## config.mk

```make
export PLATFORM = ihp-sg13g2
export DESIGN_NAME = counter_updown_mod
export DESIGN_NICKNAME = d
export VERILOG_FILES = /design/src/rtl/counter_pkg.sv /design/src/rtl/counter_tc_detect.sv /design/src/rtl/counter_updown_mod.sv
export SDC_FILE = /design/constraint.sdc
export NUM_CORES = 1
export LEC_CHECK = 0
export ABC_AREA = 1
export BUFFER_PORTS_ARGS = -buffer_cell sg13g2_buf_2
export CORE_AREA = 35 35 98 101
export DETAILED_ROUTE_END_ITERATION = 12
export DIE_AREA = 0 0 133 136
export GPL_ROUTABILITY_DRIVEN = 0
export PLACE_DENSITY = 0.35
export SYNTH_ARGS = -nofsm -noshare
export SYNTH_HDL_FRONTEND = slang
export SYNTH_SLANG_ARGS = --single-unit
export TNS_END_PERCENT = 5
```

## constraint.sdc

```tcl
create_clock -name Clk -period 1.3 [get_ports Clk]
set_input_delay 0.065 -clock Clk [delete_from_list [all_inputs] [get_ports Clk]]
set_output_delay 0.065 -clock Clk [all_outputs]
set_load 0.02 [all_outputs]
```

## src/rtl/counter_pkg.sv

```systemverilog
// Shared constants and helpers for the up/down modulo counter family.
// Pure declarations, no timing or flow control.
package counter_pkg;

  localparam logic DIR_UP   = 1'b1;
  localparam logic DIR_DOWN = 1'b0;

  // Limits a load value to the legal count range 0..mod-1.
  function automatic logic [31:0] clamp_mod(input logic [31:0] val, input logic [31:0] mod);
    return (val >= mod) ? (mod - 32'd1) : val;
  endfunction

endpackage

```

## src/rtl/counter_tc_detect.sv

```systemverilog
// Combinational Out==0 / Out==MOD-1 detect, shared by terminal count and next-state logic.
// Zero latency; no flow control.
module counter_tc_detect #(
  parameter int WIDTH = 5,
  parameter int MOD   = 32
) (
  input  logic [WIDTH-1:0] i_cnt,
  output logic             o_is_zero,
  output logic             o_is_max
);

  localparam logic [WIDTH:0] MAX_EXT = {1'b0, WIDTH'(MOD - 1)};

  assign o_is_zero = (i_cnt == '0);
  assign o_is_max  = ({1'b0, i_cnt} == MAX_EXT);

endmodule

```

## src/rtl/counter_updown_mod.sv

```systemverilog
// Parametrised up/down modulo counter with load, registered carry/borrow pulses and comb terminal count.
// One-cycle update per enabled edge, never stalls; COUNTER_SAT_EN selects saturating instead of wrapping ends.
module counter_updown_mod
  import counter_pkg::*;
#(
  parameter int WIDTH     = 5,
  parameter int MOD       = 32,
  parameter int RESET_VAL = 0
) (
  input  logic             Clk,
  input  logic             Rst_n,
  input  logic             E,
  input  logic             D,
  input  logic             Load,
  input  logic [WIDTH-1:0] Load_Val,
  output logic [WIDTH-1:0] Out,
  output logic             O_Carry,
  output logic             O_Borrow,
  output logic             O_Tc
);

  localparam logic [WIDTH-1:0] MAX_V   = WIDTH'(MOD - 1);
  localparam logic [WIDTH-1:0] RST_V   = WIDTH'(RESET_VAL);
  localparam logic [WIDTH:0]   ONE_EXT = 1;

  logic [WIDTH-1:0] r_out;
  logic             r_carry;
  logic             r_borrow;

  logic             w_is_zero;
  logic             w_is_max;
  logic [WIDTH:0]   w_cnt_ext;
  logic [WIDTH:0]   w_inc;
  logic [WIDTH:0]   w_dec;
  logic             w_up_wrap;
  logic             w_dn_wrap;
  logic [WIDTH-1:0] w_up_val;
  logic [WIDTH-1:0] w_dn_val;
  logic [WIDTH-1:0] w_load_val;

  counter_tc_detect #(
    .WIDTH (WIDTH),
    .MOD   (MOD)
  ) u_tc_detect (
    .i_cnt     (r_out),
    .o_is_zero (w_is_zero),
    .o_is_max  (w_is_max)
  );

  assign w_cnt_ext  = {1'b0, r_out};
  assign w_inc      = w_cnt_ext + ONE_EXT;
  assign w_dec      = w_cnt_ext - ONE_EXT;
  // The extra bit covers MOD == 2**WIDTH, where the end of range is plain overflow.
  assign w_up_wrap  = w_is_max | w_inc[WIDTH];
  assign w_dn_wrap  = w_is_zero | w_dec[WIDTH];
  assign w_load_val = WIDTH'(clamp_mod(32'(Load_Val), 32'(MOD)));

`ifdef COUNTER_SAT_EN
  assign w_up_val = w_up_wrap ? MAX_V : w_inc[WIDTH-1:0];
  assign w_dn_val = w_dn_wrap ? '0    : w_dec[WIDTH-1:0];
`else
  assign w_up_val = w_up_wrap ? '0    : w_inc[WIDTH-1:0];
  assign w_dn_val = w_dn_wrap ? MAX_V : w_dec[WIDTH-1:0];
`endif

  always_ff @(posedge Clk or negedge Rst_n) begin
    if (!Rst_n) begin
      r_out    <= RST_V;
      r_carry  <= 1'b0;
      r_borrow <= 1'b0;
    end else begin
      r_carry  <= 1'b0;
      r_borrow <= 1'b0;
      if (Load) begin
        r_out <= w_load_val;
      end else if (E) begin
        if (D == DIR_UP) begin
          r_out   <= w_up_val;
          r_carry <= w_up_wrap;
        end else begin
          r_out    <= w_dn_val;
          r_borrow <= w_dn_wrap;
        end
      end
    end
  end

  assign Out      = r_out;
  assign O_Carry  = r_carry;
  assign O_Borrow = r_borrow;
  assign O_Tc     = E & ((D == DIR_UP) ? w_is_max : w_is_zero);

endmodule

```

# Word level (Yosys, flattened, before mapping)
# Index checks and enable logic that the tools add are counted.
# totals
ff_bits,7
wordCells,23
output_inout_bits,8
# classes
n_reduce_logical,2
n_mux,12
n_eq_ne,1
add_sub_neg,2
bitwise_logic,3
# ops
operator,n
two-way mux 5 bit,5
two-way mux 1 bit,7
adder 5 x 1 -> 6 bit (second input constant),1
subtractor 5 x 1 -> 6 bit (second input constant),1
equality test 5 bit (second input constant),1
zero test 5 bit,1
OR 1 bit,2
nonzero test 2 bit,1
AND 1 bit,1

# Logic depth before layout (Yosys ltp)
# Gate-level depths: netlist of run 1.
# depth
depth_word,6
mapped_depth,7
mapped_depth_nobuf,7

# Modules after synthesis
# From an unflattened synthesis of run 1, not the netlist that was laid out.
# hier_totals
hier_cells,86
area_unflattened_um2,1025.1
# by_module_without_submodules
mod,n_inst,seq_area_each_um2,cells_per_inst,area_per_inst_um2
counter_updown_mod,1,342.9,78,950.7
counter_tc_detect,1,0.0,8,74.4

# Least setup slack after synthesis of run 1
# OpenSTA, ideal clock, no wires.
# synth_path
kind,flip-flop to flip-flop
startpoint,"register r_out[0], in the netlist Out[0]"
endpoint,"register r_out[4], in the netlist Out[4]"
setup_ps,121
setup_slack_ps,519
stages_incl_launch_ff,8
t_arrival_ps,660
path_cell_list,dfrbpq_1 nand2_2 nor2b_2 nand2_1 nand2_1 nand2_1 nand3_1 nand2_1
# synth_between
elab_chain_cells,6
word_cells_on_any_way,11
# synth_lines
element,line,text
start: declaration,counter_updown_mod.sv:26,logic [WIDTH-1:0] r_out;
start signal: assignment,counter_updown_mod.sv:75,r_out <= w_load_val;
start signal: assignment,counter_updown_mod.sv:78,r_out <= w_up_val;
start signal: assignment,counter_updown_mod.sv:81,r_out <= w_dn_val;
subtractor 5 x 1 -> 6 bit (tied with other cells),counter_updown_mod.sv:52,assign w_dec = w_cnt_ext - ONE_EXT;
OR 1 bit (on tied branches),"counter_updown_mod.sv:55, counter_updown_mod.sv:54",
two-way mux 5 bit (on tied branches),"counter_updown_mod.sv:63, counter_updown_mod.sv:62",
two-way mux 5 bit *,counter_updown_mod.sv:77,if (D == DIR_UP) begin
two-way mux 5 bit *,counter_updown_mod.sv:76,end else if (E) begin
two-way mux 5 bit *,counter_updown_mod.sv:74,if (Load) begin
# Mark *: on every way between the ends. The rest lies on a longest branch, timed or not. The select of a mux whose other input is x is not followed.
# A chain may end at the register's enable or synchronous reset.

# Worst setup path after layout of run 1
# layout_path
startpoint,"register r_out[0], in the netlist Out[0]"
endpoint,output O_Tc
# layout_between
elab_chain_cells,3
word_cells_on_any_way,4
# layout_lines
element,line,text
equality test 5 bit / zero test 5 bit (equally long branches),"counter_tc_detect.sv:15, counter_tc_detect.sv:14",
two-way mux 1 bit *,counter_updown_mod.sv:91,assign O_Tc = E & ((D == DIR_UP) ? w_is_max : w_is_zero);
AND 1 bit *,counter_updown_mod.sv:91,
end: declaration,counter_updown_mod.sv:19,output logic O_Tc
# Mark *: on every way between the ends. The rest lies on a longest branch, timed or not.

==> results of run 1 <==
where the power goes:
group          total [mW]  switching [mW]  internal, mW
clock network       0.101          0.0532        0.0480
logic              0.0925          0.0529        0.0396
registers           0.330          0.0194         0.311
metrics by stage:
stage          cells  util, %  area, um^2  hold WS, ns  power [mW]
4_1_cts           80     25.2         960        0.107       0.532
6_report          80     25.2         960        0.109       0.524
5_1_grt           80     25.2         960        0.105       0.555
3_5_place_dp      76     24.4         927        0.267       0.431
2_1_floorplan     59        -         780        0.162       0.388
3_3_place_gp      76     24.4         927        0.267       0.432
state kept, by name (all words and copies together) (netlist names):
signal,flops
O_Carry,1
Out,5
O_Borrow,1
cells by family (layout without fill, tap and decap cells):
| family | count (synthesis) | after routing | synth area share, % |
|---|---|---|---|
| AO/OA/AOI/OAI | 7 | 7 | 8.82 |
| XOR/XNOR | 1 | 1 | 1.86 |
| buffers and inverters | 8 | 29 | 6.75 |
| flip-flops | 7 | 7 | 44.0 |
| AND/OR/NAND/NOR | 36 | 36 | 38.6 |
cells in the mapped netlist:
cell / count / area [um^2]
a22oi_1: 3 / 32.5
nand4_1: 1 / 10.9
nand3b_1: 1 / 12.7
nor2_2: 1 / 10.9
nor2_1: 5 / 36.3
dfrbpq_1: 7 / 343
a21oi_1: 1 / 9.07
buf_4: 1 / 14.5
nor2b_2: 1 / 12.7
o21ai_1: 3 / 27.2
nand2_1: 16 / 116
nand3_1: 10 / 90.7
inv_1: 7 / 38.1
xnor2_1: 1 / 14.5
nand2_2: 1 / 10.9
worst min-delay path, cell delays in order:
cell      delay [ns]
buf_2           0.07
nand3b_1        0.06
nor2_1          0.03
worst max path at each step:
stage	start	end	slack, ns	depth (start not counted)
after floorplan	Out[0]	Out[4]	0.52	7
final	Out[0]	O_Tc	0.31	5
after global routing	Out[0]	O_Tc	0.20	5
after global placement	Out[0]	O_Tc	0.48	5
after CTS	Out[0]	O_Tc	0.29	5
after detailed placement	Out[0]	O_Tc	0.47	5
metal layers:
metal / vias to the layer above / part of all wire, %
Metal3: 2 / 43
Metal1: 242 / -
Metal5: - / 0
Metal4: 0 / 0.24
Metal2: 175 / 57
layout make-up:
cell class              instances  area, um^2  share of cell area (%)
clock buffers                   3        27.2                    2.84
flip-flops and latches          7         343                    35.7
repair buffers                 18         161                    16.8
inverters                       7        38.1                    3.97
clock inverters                 1        5.44                   0.567
multi-input cells              44         385                    40.1
==> out/results.ini, run 1 <==
[hold_path]
min_path_cells=3
hold_path_class=in2reg
min_from=E
hold_path_end=O_Borrow

[cts]
cts_buffers=3
cts_tree=done
cts_setup_buffers=0
clk_latency_ns=0.15
htree_levels=1
holdBufCountCts=0
clock-sinks=7
cts-resized-gates=0
clk_pin_slew_ns=0.06
cts_root_buf=buf_2
cts.path.max_buffers=2

[sta]
max-slew-margin-rel_pct=89.8
hold_violations=0
setup_violations=0
fin_tns_setup_ns=0
max_freq_mhz=1010
grt_setup_unrepaired=false
fin_ws_ns=0.313
finClkSkew_ns=0.00718
tightest_slew_ns=0.256
drv_fanout=0
layout_worst_path_cycle_share_pct=75.9
period_needed_ns=0.987
maxSlewViolCount=0

[critical_path]
worst_path_largest_cell_delay_ns=0.25
cpLargestDelayFamily=simple AND/OR/NAND/NOR gates
reg2reg_from=Out[0]
cp_num_buf_inv=1
rrSetupSlack_ns=0.48
start_kind=flip-flop
reg2regPathDepth=7
r2r_end=Out[4]
criticalPathCategory=reg2out
worstPathRequired_ns=1.24
arrival_ns=0.92
critPathMaxFanout=7
cp-end-kind=output pin
path_cells=nor2_2, nand3_1, nand3b_1, nand2_1, buf_2
cp_slowest_cell=dfrbpq_1

[yosys]
ys_seq_area_share_pct=44.0
synth_cells=59
ys_types=15
synth_warnings=1
synthesis.nets=69
synth-seq-cells=7
synthesis.area_um2=780
syn_avg_cell_area_um2=13.2

[floorplanning]
num_io_pins=18
nWellTaps=0
die_area_um2=18100
fp.coreArea_um2=3800
die_h_um=136
start_util_pct=20.5
die_x_um=133
rows=16

[placed_design]
dp_hpwl_um=1800
place_ws_ns=0.469
numPortBuffers=17

[layout]
areaGrowthSynthToFinish_pct=23.0
final_cell_mix=20 x buf_2, 16 x nand2_1, 10 x nand3_1, 8 x inv_1, 7 x dfrbpq_1
fillCellCount=286
nNetsFinal=91
antennaDiodeCount=0
drive_above_1_share_pct=28.7
mostFrequentLayoutCell=buf_2

[drt]
route.antenna.remaining_nets=0
wl_per_cell_um=26.3
drt_iter0_markers=10
metal4_length_um=5
metal3_length_um=907
wl_metal2_um=1190
vias=419
drc=0
viasPerCell=5.24
drt_wl_total_um=2100
drt-pass1-iter-count=3

[global_route]
grt_start_max_net_pins=8
antenna_found_initial=0
grt_pass1_wl_um=3060
track_usage_pct=1.59
grt.overflow.total=0
first_global_vias=432
top_usage_layer=Metal2
metal3_usage_pct=2.78
metal4_usage_pct=0
use_metal2_pct=3.70

[power]
ir_drop_mv=0.857
leakage_nw=178
powerDensity_nw_per_um2=546

[flow_run]
cap_viol_max_count=0

[outcome]
status=finished, final reports clean

(Power assumes the default switching activity.)
==> run 2, diff against run 1 <==
Clock period 1.3 ns to 1 ns, I/O delays scaled along.
==> out/results.ini, run 2 (synthesis results as in run 1) <==
[outcome]
status=finished, final reports clean

[drt]
wl_per_cell_um=25.2  ; -4.2%
viasPerCell=5.15  ; -1.6%
vias=443  ; +5.7%
metal3_length_um=937  ; +3.3%
drt-pass1-iter-count=3  ; unchanged
drt_iter0_markers=5  ; -5
route.antenna.remaining_nets=0  ; unchanged
wl_metal2_um=1230  ; +3.2%
metal4_length_um=0  ; -100%
highest_layer=Metal3
drc=0  ; unchanged
drt_wl_total_um=2160  ; +3.0%

[sta]
grt_setup_unrepaired=false
max_freq_mhz=1070
finClkSkew_ns=0.00656  ; -0.000619 ns
setup_violations=0  ; unchanged
hold_violations=0  ; unchanged
tightest_slew_ns=0.268  ; +0.0119 ns
period_needed_ns=0.938
max-slew-margin-rel_pct=89.3  ; -0.48 points
layout_worst_path_cycle_share_pct=93.8
maxSlewViolCount=0  ; unchanged
drv_fanout=0  ; unchanged
fin_tns_setup_ns=0  ; unchanged

[cts]
clk_latency_ns=0.15  ; about the same
htree_levels=1  ; unchanged
holdBufCountCts=0  ; unchanged
cts_root_buf=buf_2
cts_buffers=3  ; unchanged
cts_tree=done
clk_pin_slew_ns=0.05  ; about the same
cts.path.max_buffers=2  ; unchanged
clock-sinks=7  ; unchanged

[critical_path]
arrival_ns=0.89  ; -0.03 ns
worstPathRequired_ns=0.95  ; -0.29 ns
cp-end-kind=output pin
critPathMaxFanout=7  ; unchanged
cpLargestDelayFamily=simple AND/OR/NAND/NOR gates
worst_path_largest_cell_delay_ns=0.23  ; -0.02 ns
path_cells=nor2_2, nand3_1, nand3b_1, nand2_1, buf_2
cp_num_buf_inv=1  ; unchanged
cp_slowest_cell=dfrbpq_2
criticalPathCategory=reg2out
start_kind=flip-flop

[placed_design]
dp_hpwl_um=1810  ; +0.66%
placed_cells=76  ; unchanged
numPortBuffers=17  ; unchanged

[layout]
mostFrequentLayoutCell=buf_2
seqCellArea_um2=350  ; +2.1%
drive_above_1_share_pct=31.4  ; +2.6 points
fin_cells=86  ; +7.5%
largest_reg_flops=5  ; unchanged
multi_input_area_um2=385  ; unchanged
post-route-util_pct=26.6  ; +1.3 points
nNetsFinal=97  ; +6.6%
fillCellCount=282  ; -1.4%
final_cell_mix=20 x buf_2, 16 x nand2_1, 10 x nand3_1, 8 x inv_1, 7 x buf_1
antennaDiodeCount=0  ; unchanged
areaGrowthSynthToFinish_pct=29.5

[power]
ir_drop_mv=3.03  ; +250%
leakage_nw=175  ; -1.3%
powerDensity_nw_per_um2=693  ; +27%

[global_route]
track_usage_pct=1.66  ; +0.066 points
antenna_found_initial=0  ; unchanged
grt_start_max_net_pins=8  ; unchanged
grt.overflow.total=0  ; unchanged
grt_pass1_wl_um=3170  ; +3.5%
first_global_vias=462  ; +6.9%

[floorplanning]
num_io_pins=18  ; unchanged
die_area_um2=18100  ; unchanged
fp.coreArea_um2=3800  ; unchanged
nWellTaps=0  ; unchanged
start_util_pct=20.5  ; unchanged
die_h_um=136  ; unchanged
die_x_um=133  ; unchanged
rows=16  ; unchanged

[hold_path]
hold_path_class=in2reg

[flow_run]
cap_viol_max_count=0  ; unchanged

==> run 2: metrics by stage <==
stage | setup slack, ns | power [mW] | hold WS (ns) | instance area (um^2)
floorplan | 0.219 | 0.504 | 0.147 | 780
finish | 0.0623 | 0.700 | 0.0947 | 1010
global route | 0.000166 | 0.739 | 0.0891 | 1010
global placement | 0.186 | 0.562 | 0.253 | 927
detailed placement | 0.177 | 0.560 | 0.251 | 927
CTS | 0.00288 | 0.697 | 0.0889 | 963
==> run 2: cell type report <==
cell class	instances	area share, %
Multi-Input combinational cell	44	38.1
Sequential cell	7	34.6
Timing Repair Buffer	24	20.3
Inverter	7	3.77
Clock buffer	3	2.69
Clock inverter	1	0.539
==> run 2: path summary, 6_finish.rpt <==
check / start / end / slack (ns) / cells past startpoint
setup / recovery: Out[0] / O_Tc / 0.06 / 5
hold / removal: E / O_Borrow / 0.09 / 3
setup reg to reg: Out[0] / Out[4] / 0.19 / 7
hold reg to reg: Out[4] / O_Carry / 0.36 / 2
max in group asynchronous: Rst_n / O_Carry / 0.82 / 1
min in group asynchronous: Rst_n / Out[2] / 0.15 / 1
==> run 2: per-layer routing <==
metal	up-vias	global-route usage [%]
Metal1	254	-
Metal2	189	4.08
Metal3	0	2.72
Metal4	0	0
Metal5	-	0
==> run 2: where the power goes <==
group          switching (mW)  internal, mW
Sequential             0.0238         0.410
Clock                  0.0699        0.0624
Combinational          0.0740        0.0598
==> run 2: worst reg2reg max path: stages, from the launching register on <==
cell and delay (ns):
dfrbpq_2 0.23, nor2_2 0.08, nand3_1 0.12, buf_1 0.10, nand2_1 0.04, nand2_1 0.05, nand3_1 0.04, nand2_1 0.04
==> run 2: timing repair <==
action | in CTS | in global routing
pin swaps | 0 | 1
setup buffers | 0 | 6
setup endpoints to repair | 1 | 1
gates resized for setup | 2 | 2
